<file path="src/rtl/ps2_key_decoder_if.sv">
// Byte stream in, game-control levels and pulses out, between a PS/2 receiver and the decoder.
interface ps2_key_decoder_if;
    logic [7:0] ps2_data;
    logic       ps2_valid;
    logic       move_left;
    logic       move_right;
    logic       fire;
    logic       pause;
    logic       seq_error;

    modport master (
        output ps2_data, ps2_valid,
        input  move_left, move_right, fire, pause, seq_error
    );

    modport slave (
        input  ps2_data, ps2_valid,
        output move_left, move_right, fire, pause, seq_error
    );
endinterface

</file>
<file path="src/rtl/ps2_key_decoder.sv">
// PS/2 set-2 scancode decoder: tracks make/break/extended prefixes and turns
// A/D/arrows/space/P into move, fire and pause controls, with a prefix timeout.
module ps2_key_decoder #(
    parameter logic [20:0] TIMEOUT_CYCLES = 21'd1250000
) (
    input  logic              iVGA_CLK,
    input  logic              iRST_n,
    ps2_key_decoder_if.slave  bus
);

    localparam int unsigned CNT_W = 21;
    localparam logic [7:0] CODE_EXT   = 8'hE0;
    localparam logic [7:0] CODE_BRK   = 8'hF0;
    localparam logic [7:0] CODE_A     = 8'h1C;
    localparam logic [7:0] CODE_D     = 8'h23;
    localparam logic [7:0] CODE_SPACE = 8'h29;
    localparam logic [7:0] CODE_P     = 8'h4D;
    localparam logic [7:0] CODE_LARR  = 8'h6B;
    localparam logic [7:0] CODE_RARR  = 8'h74;
    localparam logic [CNT_W-1:0] CNT_LAST = CNT_W'(TIMEOUT_CYCLES - 21'd1);
    localparam logic [CNT_W-1:0] CNT_MAX  = {CNT_W{1'b1}};

    typedef enum logic [1:0] {IDLE, EXT, BRK, EXT_BRK} state_t;

    state_t           r_state, w_state_nxt;
    logic [CNT_W-1:0] r_cnt, w_cnt_nxt;
    logic r_left_n, r_left_e, r_right_n, r_right_e, r_space, r_p;
    logic w_left_n, w_left_e, w_right_n, w_right_e, w_space, w_p;
    logic r_move_left, r_move_right, r_fire, r_pause, r_seq_error;
    logic w_move_left, w_move_right, w_fire, w_pause, w_seq_error;
    logic w_make, w_brk, w_ext;

    // State register, counter, held flags and registered outputs
    always_ff @(posedge iVGA_CLK or negedge iRST_n) begin
        if (!iRST_n) begin
            r_state      <= IDLE;
            r_cnt        <= '0;
            r_left_n     <= 1'b0;
            r_left_e     <= 1'b0;
            r_right_n    <= 1'b0;
            r_right_e    <= 1'b0;
            r_space      <= 1'b0;
            r_p          <= 1'b0;
            r_move_left  <= 1'b0;
            r_move_right <= 1'b0;
            r_fire       <= 1'b0;
            r_pause      <= 1'b0;
            r_seq_error  <= 1'b0;
        end else begin
            r_state      <= w_state_nxt;
            r_cnt        <= w_cnt_nxt;
            r_left_n     <= w_left_n;
            r_left_e     <= w_left_e;
            r_right_n    <= w_right_n;
            r_right_e    <= w_right_e;
            r_space      <= w_space;
            r_p          <= w_p;
            r_move_left  <= w_move_left;
            r_move_right <= w_move_right;
            r_fire       <= w_fire;
            r_pause      <= w_pause;
            r_seq_error  <= w_seq_error;
        end
    end

    // Next-state, timeout and key-flag logic
    always_comb begin
        w_state_nxt = r_state;
        w_cnt_nxt   = r_cnt;
        w_left_n    = r_left_n;
        w_left_e    = r_left_e;
        w_right_n   = r_right_n;
        w_right_e   = r_right_e;
        w_space     = r_space;
        w_p         = r_p;
        w_pause     = r_pause;
        w_fire      = 1'b0;
        w_seq_error = 1'b0;
        w_make      = 1'b0;
        w_brk       = 1'b0;
        w_ext       = 1'b0;

        if (bus.ps2_valid) begin
            // A byte always wins over a coincident timeout
            w_cnt_nxt = '0;
            unique case (r_state)
                IDLE: begin
                    if (bus.ps2_data == CODE_EXT)      w_state_nxt = EXT;
                    else if (bus.ps2_data == CODE_BRK) w_state_nxt = BRK;
                    else                               w_make      = 1'b1;
                end
                EXT: begin
                    if (bus.ps2_data == CODE_BRK)      w_state_nxt = EXT_BRK;
                    else if (bus.ps2_data != CODE_EXT) begin
                        w_make      = 1'b1;
                        w_ext       = 1'b1;
                        w_state_nxt = IDLE;
                    end
                end
                BRK: begin
                    w_brk       = 1'b1;
                    w_state_nxt = IDLE;
                end
                EXT_BRK: begin
                    w_brk       = 1'b1;
                    w_ext       = 1'b1;
                    w_state_nxt = IDLE;
                end
            endcase
        end else if (r_state != IDLE) begin
            if (r_cnt == CNT_LAST) begin
                w_state_nxt = IDLE;
                w_seq_error = 1'b1;
                w_cnt_nxt   = '0;
            end else if (r_cnt != CNT_MAX) begin
                w_cnt_nxt = r_cnt + CNT_W'(1);
            end
        end

        // A flag takes the make bit, so a break on an already-clear flag is a no-op
        if (w_make || w_brk) begin
            if (!w_ext) begin
                case (bus.ps2_data)
                    CODE_A: w_left_n  = w_make;
                    CODE_D: w_right_n = w_make;
                    CODE_SPACE: begin
                        w_space = w_make;
                        w_fire  = w_make && !r_space && !r_pause;
                    end
                    CODE_P: begin
                        w_p = w_make;
                        if (w_make && !r_p) w_pause = ~r_pause;
                    end
                    default: ;
                endcase
            end else begin
                case (bus.ps2_data)
                    CODE_LARR: w_left_e  = w_make;
                    CODE_RARR: w_right_e = w_make;
                    default: ;
                endcase
            end
        end

        w_move_left  = (w_left_n | w_left_e) & ~(w_right_n | w_right_e) & ~w_pause;
        w_move_right = (w_right_n | w_right_e) & ~(w_left_n | w_left_e) & ~w_pause;
    end

    assign bus.move_left  = r_move_left;
    assign bus.move_right = r_move_right;
    assign bus.fire       = r_fire;
    assign bus.pause      = r_pause;
    assign bus.seq_error  = r_seq_error;

endmodule

</file>
<file path="src/flat_wrapper.sv">
// flat-port wrapper written by rule: the top's interface ports become plain ports
module ps2_key_decoder_flat 
#(
    parameter logic [20:0] TIMEOUT_CYCLES = 21'd1250000
)
  (iVGA_CLK, iRST_n, bus_ps2_data, bus_ps2_valid, bus_move_left, bus_move_right, bus_fire, bus_pause, bus_seq_error);
  ps2_key_decoder_if bus_i ();
  input  logic iVGA_CLK;
  input  logic iRST_n;
  input wire logic [$bits(bus_i.ps2_data)-1:0] bus_ps2_data;
  input wire logic [$bits(bus_i.ps2_valid)-1:0] bus_ps2_valid;
  output wire logic [$bits(bus_i.move_left)-1:0] bus_move_left;
  output wire logic [$bits(bus_i.move_right)-1:0] bus_move_right;
  output wire logic [$bits(bus_i.fire)-1:0] bus_fire;
  output wire logic [$bits(bus_i.pause)-1:0] bus_pause;
  output wire logic [$bits(bus_i.seq_error)-1:0] bus_seq_error;
  assign bus_i.ps2_data = bus_ps2_data;
  assign bus_i.ps2_valid = bus_ps2_valid;
  assign bus_move_left = bus_i.move_left;
  assign bus_move_right = bus_i.move_right;
  assign bus_fire = bus_i.fire;
  assign bus_pause = bus_i.pause;
  assign bus_seq_error = bus_i.seq_error;
  ps2_key_decoder #(.TIMEOUT_CYCLES(TIMEOUT_CYCLES)) u_core (.iVGA_CLK(iVGA_CLK), .iRST_n(iRST_n), .bus(bus_i));
endmodule
</file>
<file path="config.mk">
export PLATFORM = asap7
export DESIGN_NAME = ps2_key_decoder_flat
export DESIGN_NICKNAME = d
export VERILOG_FILES = /design/src/rtl/ps2_key_decoder_if.sv /design/src/rtl/ps2_key_decoder.sv /design/src/flat_wrapper.sv
export SDC_FILE = /design/constraint.sdc
export NUM_CORES = 1
export LEC_CHECK = 0
export BUFFER_PORTS_ARGS = -buffer_cell BUFx3_ASAP7_75t_R
export CORE_UTILIZATION = 40
export CORNER = BC
export CTS_CLUSTER_DIAMETER = 50
export CTS_CLUSTER_SIZE = 40
export DETAILED_ROUTE_END_ITERATION = 8
export REMOVE_ABC_BUFFERS = 1
export SLEW_MARGIN = 20
export SYNTH_ARGS = -nofsm -noshare
export SYNTH_HDL_FRONTEND = slang
export SYNTH_SLANG_ARGS = --single-unit
</file>
<file path="constraint.sdc">
# times in ps, capacitances in fF
create_clock -name iVGA_CLK -period 540 [get_ports iVGA_CLK]
set_input_delay 54 -clock iVGA_CLK [delete_from_list [all_inputs] [get_ports iVGA_CLK]]
set_output_delay 54 -clock iVGA_CLK [all_outputs]
set_load 3 [all_outputs]
</file>
# [Word level (Yosys, flattened, before mapping)]
# Cells that the tools add are included.
# W data, S select, Z words.
[op_classes] add_sub_neg=1 eq_ne=16 mux=44 bitwise=11 n_reduce_logical=17
[op_table] operator="$mux W21" n=4
[op_table] operator="$mux W1" n=30
[op_table] operator="$eq A8 B7 Y1 const B" n=3
[op_table] operator="$add A21 B1 Y21 const B" n=1
[op_table] operator="$eq A21 B21 Y1 const B" n=1
[op_table] operator="$ne A21 B21 Y1 const B" n=1
[op_table] operator="$eq A8 B6 Y1 const B" n=2
[op_table] operator="$eq A8 B8 Y1 const B" n=2
[op_table] operator="$mux W2" n=7
[op_table] operator="$eq A8 B5 Y1 const B" n=1
[op_table] operator="$ne A4 B2 Y1 const B" n=2
[op_table] operator="$ne A8 B8 Y1 const B" n=1
[op_table] operator="$pmux W2 S3" n=1
[op_table] operator="$reduce_and A3 Y1" n=2
[op_table] operator="$reduce_bool A2 Y1" n=3
[op_table] operator="$not A1 Y1" n=5
[op_table] operator="$and A1 B1 Y1" n=4
[op_table] operator="$eq A2 B2 Y1 const B" n=2
[op_table] operator="$pmux W1 S2" n=2
[op_table] operator="$reduce_and A4 Y1" n=1
[op_table] operator="$logic_and A1 B1 Y1" n=3
[op_table] operator="$logic_not A1 Y1" n=3
[op_table] operator="$reduce_bool A3 Y1" n=1
[op_table] operator="$eq A2 B1 Y1 const B" n=1
[op_table] operator="5 further kinds" n=6
[totals] regBits=34 inputBits=11 out_inout_bits=5 word_cells=102

# [Longest topological paths before layout]
# Gate-level depths: netlist (run 1).
[depth] depth_word=12 mapped_depth=8 depth_no_buf=6

# [Worst setup path before layout (run 1)]
# Ideal clock, no wire load.
[synth_timing] path_type="reg-to-reg" startpoint="reg u_core.r_cnt[0]" endpoint="reg u_core.r_cnt[18]" setup_time_ps=14.6 arrival_ps=228.1 required_ps=525.4 slack_ps=297.4 stages_incl_launch_ff=8 path_buffers=1 synth_period_minus_slack_ps=242.6 cell_sequence="DFFASRHQNx1 > BUFx6f > OR5x1 > OR5x1 > OR4x1 > OR3x1 > XOR2x2 > AND2x4"
[synth_via] elab_chain_cells=5 elab_cells_between_ends=9 classes_between="add/sub: 1; eq/ne: 2; mux: 4; reduce/logical: 2"
[synth_rtl] item="from (decl)" line_no="ps2_key_decoder.sv:26" source="logic [CNT_W-1:0] r_cnt, w_cnt_nxt;"
[synth_rtl] item="from (signal assigned)" line_no="ps2_key_decoder.sv:51" source="r_cnt <= w_cnt_nxt;"
[synth_rtl] item="$add A21 B1 Y21" line_no="ps2_key_decoder.sv:116" source="w_cnt_nxt = r_cnt + CNT_W'(1);"
[synth_rtl] item="$mux W21" line_no="ps2_key_decoder.sv:115" source="end else if (r_cnt != CNT_MAX) begin"
[synth_rtl] item="$mux W21" line_no="ps2_key_decoder.sv:111" source="if (r_cnt == CNT_LAST) begin"
[synth_rtl] item="$mux W21" line_no="ps2_key_decoder.sv:110" source="end else if (r_state != IDLE) begin"
[synth_rtl] item="$mux W21" line_no="ps2_key_decoder.sv:83" source="if (bus.ps2_valid) begin"
# Parallel ways exist; a longest one is shown, timed or not. The select of a mux whose other input is x is not followed.
# A chain may end at the register's enable or synchronous reset.

# [Worst setup path after layout (run 1)]
[layout_timing] startpoint="reg u_core.r_cnt[0]" endpoint="reg u_core.r_cnt[2]"
# Same word-level chain as after synthesis.

==> results of run 1 <==
-- where the power goes --
group | internal [mW] | switching (mW) | total [mW]
Clock | 0.0373 | 0.0315 | 0.0688
Sequential | 0.0579 | 0.00141 | 0.0593
Combinational | 0.00614 | 0.0131 | 0.0192
Total | 0.101 | 0.0460 | 0.147
-- flip-flops by register name, indices dropped and copies added (netlist names) --
register               count
u_core.r_right_n           1
u_core.r_cnt              21
u_core.r_p                 1
u_core.bus.seq_error       1
u_core.r_state             2
u_core.r_space             1
u_core.r_left_n            1
u_core.bus.fire            1
u_core.r_right_e           1
u_core.bus.pause           1
u_core.bus.move_right      1
u_core.r_left_e            1
u_core.bus.move_left       1
-- layer usage --
metal	GRT usage, %	vias to the layer above	part of all wire (%)
M1	-	749	-
M2	13.8	1097	43
M3	10.4	95	47
M4	1.68	18	6.4
M5	2.02	0	3.2
M6	0	0	0
M7	0	-	0
-- placed cells by master, fill, tap and decap left out, drive strengths merged --
cell type / n
NOR3: 1
TIEHI: 34
AOI21: 2
AOI221: 1
OR4: 12
INV: 24
OAI22: 1
OA21: 1
AND4: 8
XNOR2: 1
XOR2: 3
DFFASRHQN: 34
NOR2: 5
OR5: 5
NAND3: 1
AOI22: 1
AND3: 11
AND2: 6
AO21: 6
OAI21: 14
NAND2: 21
OR2: 5
OA211: 5
OR3: 9
BUF: 23
AND5: 8
-- cells by family after synthesis --
group / share of synthesized area (%)
AO/OA/AOI/OAI: 13.0
XOR/XNOR: 2.33
buffers and inverters: 5.45
flip-flops: 46.7
other: 0.159
AND/OR/NAND/NOR: 32.4
-- per-stage QoR --
stage	hold slack (ps)	std cells	area, µm²
finish	22.3	302	32.5
global route	19.8	302	32.5
CTS	21.0	302	32.5
detailed placement	38.7	294	31.6
global placement	38.4	294	31.6
floorplan	36.6	219	28.6
-- layout make-up --
| type | instances | area [µm²] |
|---|---|---|
| fillers | 367 | 34.4 |
| multi-input cells | 127 | 13.1 |
| flip-flops and latches | 34 | 12.9 |
| inverters | 24 | 1.05 |
| clock buffers | 8 | 0.889 |
| tie cells | 34 | 1.49 |
| well taps | 60 | 1.75 |
| repair buffers | 15 | 1.31 |
-- worst register-to-register path, stage delays in order (launching register included) --
cell and delay (ps):
DFFASRHQNx1 62, OR5x1 37, OR5x1 46, OAI21x1 47, OR3x1 31, XOR2x2 27
AND2x2 14
-- path summary, 6_finish.rpt --
path / start / end / cells after the start
worst max-delay path: u_core.r_cnt[0] / u_core.r_cnt[2] / 6
worst min-delay path: iRST_n / u_core.r_p / 1
worst max register to register: u_core.r_cnt[0] / u_core.r_cnt[2] / 6
min in group iVGA_CLK: bus_ps2_data[4] / u_core.r_state[0] / 2
worst min register to register: u_core.r_space / u_core.r_space / 1
max in group asynchronous: iRST_n / u_core.bus.fire / 1
==> impl_metrics.py, run 1 <==
metrics = {
    "outcome": {
        "status": "finished clean",
    },
    "clocking": {
        "cts_setup_buffers": 0,
        "insertion_delay_ps": 38,
        "numCtsBuffers": 5,
        "clk_path_buf_depth": 2,
        "path_clk_slew_ps": 23,
        "clock_sinks": 34,
        "root_buffer": "BUFx2",
        "cts_resized": 0,
        "htree_levels": 2,
        "cts_hold_buf": 0,
        "cts_tree": "done",
    },
    "timing": {
        "clock_skew_ps": 3.73,
        "fin_crit_sh_pct": 51.0,
        "fin_ws_ps": 265,
        "fmaxAchievable_mhz": 3630,
        "maxSlewViolCount": 0,
        "maxSlewHeadroom_pct": 73.7,
        "worstMarginPinSlew_ps": 84.1,
        "finalCriticalPeriod_ps": 275,
        "finalSetupViolCount": 0,
        "fin_setup_tns_ps": 0,
        "hold_viol": 0,
        "grt_setup_unrepaired": "no",
    },
    "synth": {
        "yosysTopAreaCell": "DFFASRHQNx1",
        "yosysSeqAreaShare_pct": 46.7,
        "synth_common_cells": "DFFASRHQNx1 (34), INVx1 (24), NAND2x1 (21), OAI21x1 (14), OR4x1 (12)",
        "synth_top_cell_area_share_pct": 46.7,
        "async_reset_ff_share_pct": 100,
        "synthCells": 191,
        "synth.top_cells.by_area": "DFFASRHQNx1 (47%), NAND2x1 (6.7%), OAI21x1 (5.9%)",
        "ys_warn_count": 1,
        "synth-seq-cells": 34,
        "synthDistinctLibCells": 29,
        "syn-cell-area_um2": 27.6,
        "synth_flop_cell": "DFFASRHQNx1",
        "yosysMostFrequentCell": "DFFASRHQNx1",
        "syn_area_per_cell_um2": 0.144,
    },
    "setup_path": {
        "critPathLaunchType": "flop",
        "path_cells": "OR5x1 > OR5x1 > OAI21x1 > OR3x1 > XOR2x2 > AND2x2",
        "worst_path_most_repeated_cell": "OR5x1",
        "cp-end-kind": "flop",
        "arrival_ps": 301,
        "cp_num_buf_inv": 0,
        "required_ps": 565,
        "slowest_delay_ps": 62,
        "crit_type": "flop to flop",
        "cp_max_fo": 15,
        "cp_top_family": "simple AND/OR/NAND/NOR gates",
        "reg2reg_slack_ps": 265,
        "cp_slowest_cell": "DFFASRHQNx1",
    },
    "global_routing": {
        "grt_pass1_vias": 1769,
        "grtUsageTotal_pct": 5.68,
        "grt_max_degree": 35,
        "grt_pass1_wl_um": 790,
        "grt-ovfl-total": 0,
    },
    "power": {
        "p_per_area_nw_per_um2": 4530,
        "p_leak_nw": 14.3,
        "finalPower_mw": 0.147,
        "vdd_drop_max_uv": 1180,
    },
    "route": {
        "drt_iter0_drc": 73,
        "vias_per_cell": 6.49,
        "vias": 1959,
        "m4WireLength_um": 30,
        "drt-m2-wl_um": 202,
        "remaining_drc_errors": 0,
        "dr.pass1.iters": 3,
        "routedWlPerCell_um": 1.56,
        "wl_m3_um": 223,
        "antenna_left": 0,
        "routed_wl_um": 472,
    },
    "final_layout": {
        "nets": 252,
        "syn_to_final_growth_pct": 17.9,
        "diodes": 0,
        "drive_gt1_share_pct": 18.2,
        "fin_util_pct": 48.6,
    },
    "place": {
        "hpwl_um": 351,
        "port_buffers": 15,
        "dpl_worst_slack_ps": 270,
        "place_congestion": 0.538,
    },
    "run": {
        "cap_viol_max_count": 0,
    },
    "floorplanning": {
        "die_area_um2": 106,
        "rows": 30,
        "core-area_um2": 66.9,
        "die_w_um": 10.3,
        "initial_core_util_pct": 41.2,
        "dieHeight_um": 10.3,
        "ios": 16,
    },
    "worst_hold_path": {
        "hp-class": "input pin to asynchronous set/reset pin",
    },
}
(Power assumes the default switching activity.)
==> inputs of run 2 (changes only) <==
==> constraint.sdc (replaced) <==
# times in ps, capacitances in fF
create_clock -name iVGA_CLK -period 230 [get_ports iVGA_CLK]
set_input_delay 23 -clock iVGA_CLK [delete_from_list [all_inputs] [get_ports iVGA_CLK]]
set_output_delay 23 -clock iVGA_CLK [all_outputs]
set_load 3 [all_outputs]
==> run 2 against run 1 <==
The flow now finishes with violations (setup timing); via count grew 7.7%; clock skew shrank 0.17 ps; first-iteration DRC count shrank 25%.
==> impl_metrics.py, run 2 (synthesis results as in run 1) <==
metrics = {
    "outcome": {
        "status": "finished with violations",
        "violations": "setup timing",
    },
    "timing": {
        "fmaxAchievable_mhz": 4230,
        "maxSlewViolCount": 0,
        "worstMarginPinSlew_ps": 78.6,
        "fin_setup_tns_ps": -6.60,
        "fin_ws_ps": -6.60,
        "whs_ps": 2.32,
        "finalCriticalPeriod_ps": 237,
        "fin_crit_sh_pct": 103,
        "grt_setup_unrepaired": "yes",
        "finalSetupViolCount": 1,
        "maxSlewHeadroom_pct": 75.4,
        "clock_skew_ps": 3.56,
        "hold_viol": 0,
    },
    "place": {
        "hpwl_um": 389,
        "place_congestion": 0.547,
        "port_buffers": 15,
        "dpl_worst_slack_ps": -4.99,
        "place_inst": 323,
        "place_area_um2": 34.2,
    },
    "final_layout": {
        "final_cell_area_um2": 35.6,
        "nets": 287,
        "layout_common_cells": "BUFx3 (46), DFFASRHQNx1 (34), TIEHIx1 (34), INVx1 (24), NAND2x1 (21)",
        "layout_commonest_cell": "BUFx3",
        "top_regs": "u_core.r_cnt (21), u_core.r_state (2)",
        "fin_util_pct": 53.2,
        "regMostFlops": "u_core.r_cnt",
        "syn_to_final_growth_pct": 29.1,
        "largest_reg_flops": 21,
        "layoutNonFillerInstCount": 337,
        "drive_gt1_share_pct": 28.5,
        "diodes": 0,
    },
    "global_routing": {
        "grt_pass1_wl_um": 828,
        "grt_max_degree": 35,
        "grt_pass1_vias": 1894,
        "grtUsageTotal_pct": 5.91,
        "grt-ovfl-total": 0,
    },
    "setup_path": {
        "crit_type": "flop to flop",
        "cp-end-kind": "flop",
        "critPathLaunchType": "flop",
        "cp_slowest_cell": "OR5x1",
        "cp_num_buf_inv": 0,
        "slowest_delay_ps": 47,
        "cp_top_family": "simple AND/OR/NAND/NOR gates",
        "required_ps": 256,
        "worst_path_most_repeated_cell": "OR4x1",
        "arrival_ps": 262,
        "path_cells": "OR4x1 > OR5x1 > OR4x1 > OR3x1 > XOR2x2 > AND2x4",
        "cp_max_fo": 5,
    },
    "power": {
        "vdd_drop_max_uv": 3690,
        "p_leak_nw": 19.0,
        "p_per_area_nw_per_um2": 10000,
        "finalPower_mw": 0.357,
    },
    "clocking": {
        "cts_resized": 0,
        "path_clk_slew_ps": 22,
        "cts_tree": "done",
        "root_buffer": "BUFx2",
        "clock_sinks": 34,
        "insertion_delay_ps": 38,
        "htree_levels": 2,
        "numCtsBuffers": 5,
        "clk_path_buf_depth": 2,
    },
    "route": {
        "vias_per_cell": 6.26,
        "routed_wl_um": 497,
        "drt_iter0_drc": 55,
        "remaining_drc_errors": 0,
        "dr.pass1.iters": 3,
        "antenna_left": 0,
        "vias": 2110,
        "routedWlPerCell_um": 1.47,
    },
    "floorplanning": {
        "ios": 16,
        "dieHeight_um": 10.3,
        "rows": 30,
        "core-area_um2": 66.9,
        "die_w_um": 10.3,
        "die_area_um2": 106,
        "initial_core_util_pct": 41.2,
    },
    "worst_hold_path": {
        "hp-class": "input pin to flop",
    },
    "run": {
        "cap_viol_max_count": 0,
    },
}
==> run 2: changes by cell type in the layout (fill, tap and decap cells not counted) <==
cell / before / now
BUFx8: 3 / 0
BUFx6f: 0 / 1
BUFx12: 0 / 2
BUFx3: 15 / 46
INVx3: 0 / 1
BUFx2: 5 / 8
==> run 2: final cells by class <==
| type | instances | area, µm² |
|---|---|---|
| repair buffers | 50 | 4.39 |
| multi-input cells | 127 | 13.1 |
| clock inverters | 1 | 0.0729 |
| clock buffers | 7 | 0.831 |
| flip-flops and latches | 34 | 12.9 |
| inverters | 24 | 1.05 |
| fillers | 373 | 31.3 |
| well taps | 60 | 1.75 |
| tie cells | 34 | 1.49 |
==> run 2: worst register-to-register path: cells and delay by family, from the launching register on <==
kind,cells,stage delay [ps]
flops,1,46
xor+xnor,1,26
simple gates,5,153
==> run 2: path summary, 6_finish.rpt <==
check                                 start           endpoint  slack, ps  cells after the start
min in group asynchronous            iRST_n    u_core.r_left_e         13                      3
setup reg to reg           u_core.r_cnt[11]   u_core.r_cnt[18]         -7                      6
max in group asynchronous            iRST_n    u_core.r_cnt[8]        195                      3
hold / removal              bus_ps2_data[4]  u_core.r_state[0]          2                      3
hold reg to reg              u_core.r_space     u_core.r_space         39                      1
setup / recovery           u_core.r_cnt[11]   u_core.r_cnt[18]         -7                      6
==> run 2: power breakdown <==
| part | total [mW] | switching [mW] | internal [mW] |
|---|---|---|---|
| Sequential | 0.138 | 0.00179 | 0.136 |
| Clock | 0.166 | 0.0764 | 0.0900 |
| Combinational | 0.0528 | 0.0335 | 0.0193 |
==> run 2: per-layer routing <==
layer / share of wire, % / track usage, % / wire, µm
M7: 0 / 0 / 0
M6: 0 / 0 / 0
M5: 2.6 / 1.95 / 13
M4: 6.8 / 1.80 / 34
M3: 48 / 11.3 / 240
M2: 42 / 13.9 / 208
==> run 2: what timing repair did <==
item / CTS / global route
setup buffers: 0 / 3
hold buffers: 2 / 1
hold endpoints to repair: 35 / 2
pin swaps: 1 / 7
endpoints found under the setup margin: 1 / 5
==> inputs of run 3 (changes only) <==
--- a/config.mk
+++ b/config.mk
@@ -5,6 +5,7 @@
 export SDC_FILE = /design/constraint.sdc
 export NUM_CORES = 1
 export LEC_CHECK = 0
+export ABC_AREA = 1
 export BUFFER_PORTS_ARGS = -buffer_cell BUFx3_ASAP7_75t_R
 export CORE_UTILIZATION = 40
 export CORNER = BC
==> run 3 against run 2 <==
The run now ends clean; utilization shrank 5.8 points; combinational power grew to 5.2 times the previous value; sequential share of layout area decreased by 9.4 points; sequential cell count unchanged; largest power group is now combinational logic.
==> impl_metrics.py, run 3 <==
metrics = {
    "floorplanning": {
        "core-area_um2": 101,
        "die_w_um": 12.2,
        "dieHeight_um": 12.2,
        "ios": 16,
        "initial_core_util_pct": 41.1,
        "rows": 37,
        "die_area_um2": 149,
    },
    "setup_path": {
        "cp_max_fo": 13,
        "slowest_delay_ps": 56,
        "required_ps": 256,
        "cp-end-kind": "flop",
        "rr_worst_depth": 10,
        "arrival_ps": 249,
        "critPathLaunchType": "flop",
        "crit_type": "flop to flop",
        "path_cells": "NOR2x2 > AND2x4 > AND2x4 > NAND2x2 > OAI21x1 > BUFx6f > NOR3x2 > BUFx3 > OAI21x1 > NAND2x2",
        "cp_slowest_cell": "DFFASRHQNx1",
    },
    "synth": {
        "synth_common_cells": "INVx1 (53), NOR2x1 (48), NAND2x1 (38), DFFASRHQNx1 (34), OAI21x1 (28)",
        "syn_area_per_cell_um2": 0.126,
        "yosysSeqAreaShare_pct": 30.9,
        "synth_xor_area_share_pct": 3.46,
        "synth_compound_gate_area_share_pct": 16.8,
        "yosysMostFrequentCell": "INVx1",
        "synth_comb_area_leader": "simple AND/OR/NAND/NOR gates",
        "async_reset_ff_share_pct": 100,
        "synthDistinctLibCells": 31,
        "synthAdderAreaFrac_pct": 0,
        "synth-seq-cells": 34,
        "synth_top_cell_area_share_pct": 30.9,
        "synth.top_cells.by_area": "DFFASRHQNx1 (31%), NOR2x1 (10%), NAND2x1 (8.0%)",
        "syn-cell-area_um2": 41.7,
        "synth_flop_cell": "DFFASRHQNx1",
        "ys_warn_count": 1,
        "yosysTopAreaCell": "DFFASRHQNx1",
        "synthCells": 332,
        "yosys.area_share.simple_pct": 39.9,
    },
    "timing": {
        "fmaxAchievable_mhz": 4490,
        "finalSetupViolCount": 0,
        "hold_viol": 0,
        "maxSlewHeadroom_pct": 68.4,
        "maxSlewViolCount": 0,
        "finalCriticalPeriod_ps": 223,
        "grt_setup_unrepaired": "no",
        "whs_ps": 4.22,
        "fin_ws_ps": 7.19,
        "fin_setup_tns_ps": 0,
        "fin_crit_sh_pct": 96.9,
        "clock_skew_ps": 3.94,
        "worstMarginPinSlew_ps": 101,
    },
    "final_layout": {
        "layoutNonFillerInstCount": 471,
        "drive_gt1_share_pct": 26.4,
        "largest_reg_flops": 21,
        "fill_cells": 591,
        "nets": 407,
        "final_cell_area_um2": 48.1,
        "syn_to_final_growth_pct": 15.4,
        "fin_util_pct": 47.4,
        "layout_commonest_cell": "INVx1",
        "layout_common_cells": "INVx1 (52), NOR2x1 (48), NAND2x1 (38), DFFASRHQNx1 (34), TIEHIx1 (34)",
        "regMostFlops": "u_core.r_cnt",
        "diodes": 0,
        "top_regs": "u_core.r_cnt (21), u_core.r_state (2)",
    },
    "place": {
        "place_inst": 458,
        "place_area_um2": 46.9,
        "dpl_worst_slack_ps": 7.85,
        "hpwl_um": 539,
        "place_congestion": 0.516,
        "port_buffers": 15,
    },
    "power": {
        "intPower_mw": 0.328,
        "vdd_drop_max_uv": 5820,
        "finalPower_mw": 0.618,
        "clockPowerShare_pct": 22.4,
        "p_switching_mw": 0.290,
        "seq_power_share_pct": 33.1,
        "p_per_area_nw_per_um2": 12900,
        "swShare_pct": 47.0,
        "p_leak_nw": 25.8,
        "p_comb_share_pct": 44.4,
    },
    "clocking": {
        "root_buffer": "BUFx2",
        "htree_levels": 2,
        "clk_path_buf_depth": 2,
        "path_clk_slew_ps": 27,
        "cts_tree": "done",
        "insertion_delay_ps": 40,
        "clock_sinks": 34,
        "numCtsBuffers": 5,
    },
    "route": {
        "vias_per_cell": 5.76,
        "drt_iter0_drc": 30,
        "dr.pass1.iters": 2,
        "routedWlPerCell_um": 1.46,
        "remaining_drc_errors": 0,
        "wl_m3_um": 314,
        "antenna_left": 0,
        "routed_wl_um": 687,
        "vias": 2715,
        "m4WireLength_um": 43,
        "drt-m2-wl_um": 312,
    },
    "global_routing": {
        "grt-ovfl-total": 0,
        "grt_max_degree": 35,
        "grtUsageTotal_pct": 6.09,
        "grt_pass1_vias": 2582,
        "grt_pass1_wl_um": 1190,
    },
    "outcome": {
        "status": "finished clean",
    },
    "run": {
        "cap_viol_max_count": 0,
    },
    "worst_hold_path": {
        "hp-class": "input pin to asynchronous set/reset pin",
    },
}
==> run 3: changes by cell type after synthesis, moves of 10 or more <==
cell,before,now
INVx1,24,53
NAND2x2,0,21
NOR2x1,5,48
NAND2x1,21,38
OAI21x1,14,28
AOI21x1,2,16
OR4x1,12,2
AND2x2,5,19
==> run 3: power groups by stage <==
stage          registers, mW  clock network (mW)  logic (mW)
3_3_place_gp           0.210                   0       0.270
2_1_floorplan          0.212                   0       0.204
5_1_grt                0.207               0.149       0.290
6_report               0.205               0.139       0.275
3_5_place_dp           0.210                   0       0.270
4_1_cts                0.205               0.141       0.271
==> run 3: timing repair <==
action                     in CTS  in global routing
hold endpoints to repair       34                  2
hold buffers                    1                  1
setup endpoints to repair       0                 13
setup buffers                   0                  3
resized for setup               0                  2
==> run 3: worst paths after layout <==
check / from / endpoint / slack (ps)
setup / recovery: u_core.r_cnt[1] / u_core.r_cnt[7] / 7
hold / removal: iRST_n / u_core.r_cnt[13] / 4
setup reg to reg: u_core.r_cnt[1] / u_core.r_cnt[7] / 7
hold reg to reg: u_core.r_space / u_core.bus.fire / 47
max in group asynchronous: iRST_n / u_core.r_p / 193
min in group iVGA_CLK: bus_ps2_valid / u_core.r_cnt[0] / 6
==> run 3: critical path: cells and delay by family, from the launching register on <==
family / cells / cell delay [ps]
AND/OR/NAND/NOR: 6 / 82
flip-flops: 1 / 56
buffers and inverters: 2 / 44
AO/OA/AOI/OAI: 2 / 23
==> run 3: layout make-up <==
cell class | count | area [µm²] | area share [%]
repair buffers | 36 | 3.38 | 7.03
clock inverters | 2 | 0.146 | 0.303
inverters | 54 | 2.39 | 4.97
multi-input cells | 231 | 25.1 | 52.2
well taps | 74 | 2.16 | 4.49
tie cells | 34 | 1.49 | 3.09
flip-flops and latches | 34 | 12.9 | 26.8
clock buffers | 6 | 0.539 | 1.12
==> run 3: routing by layer <==
layer	GRT usage (%)	vias to the layer above	share of wire (%)
M1	-	1128	-
M3	11.5	87	46
M4	1.55	14	6.3
M5	1.80	0	2.3
M2	15.0	1486	45
M6	0	0	0
M7	0	-	0
==> run 3: kinds of logic (layout without fill, tap and decap cells) <==
family,count (synthesis),in the layout
buffers and inverters,66,98
and+or+nand+nor,162,162
xor gates and xnor gates,9,9
DFF,34,34
other,1,34
AOI/OAI and AO/OA,60,60
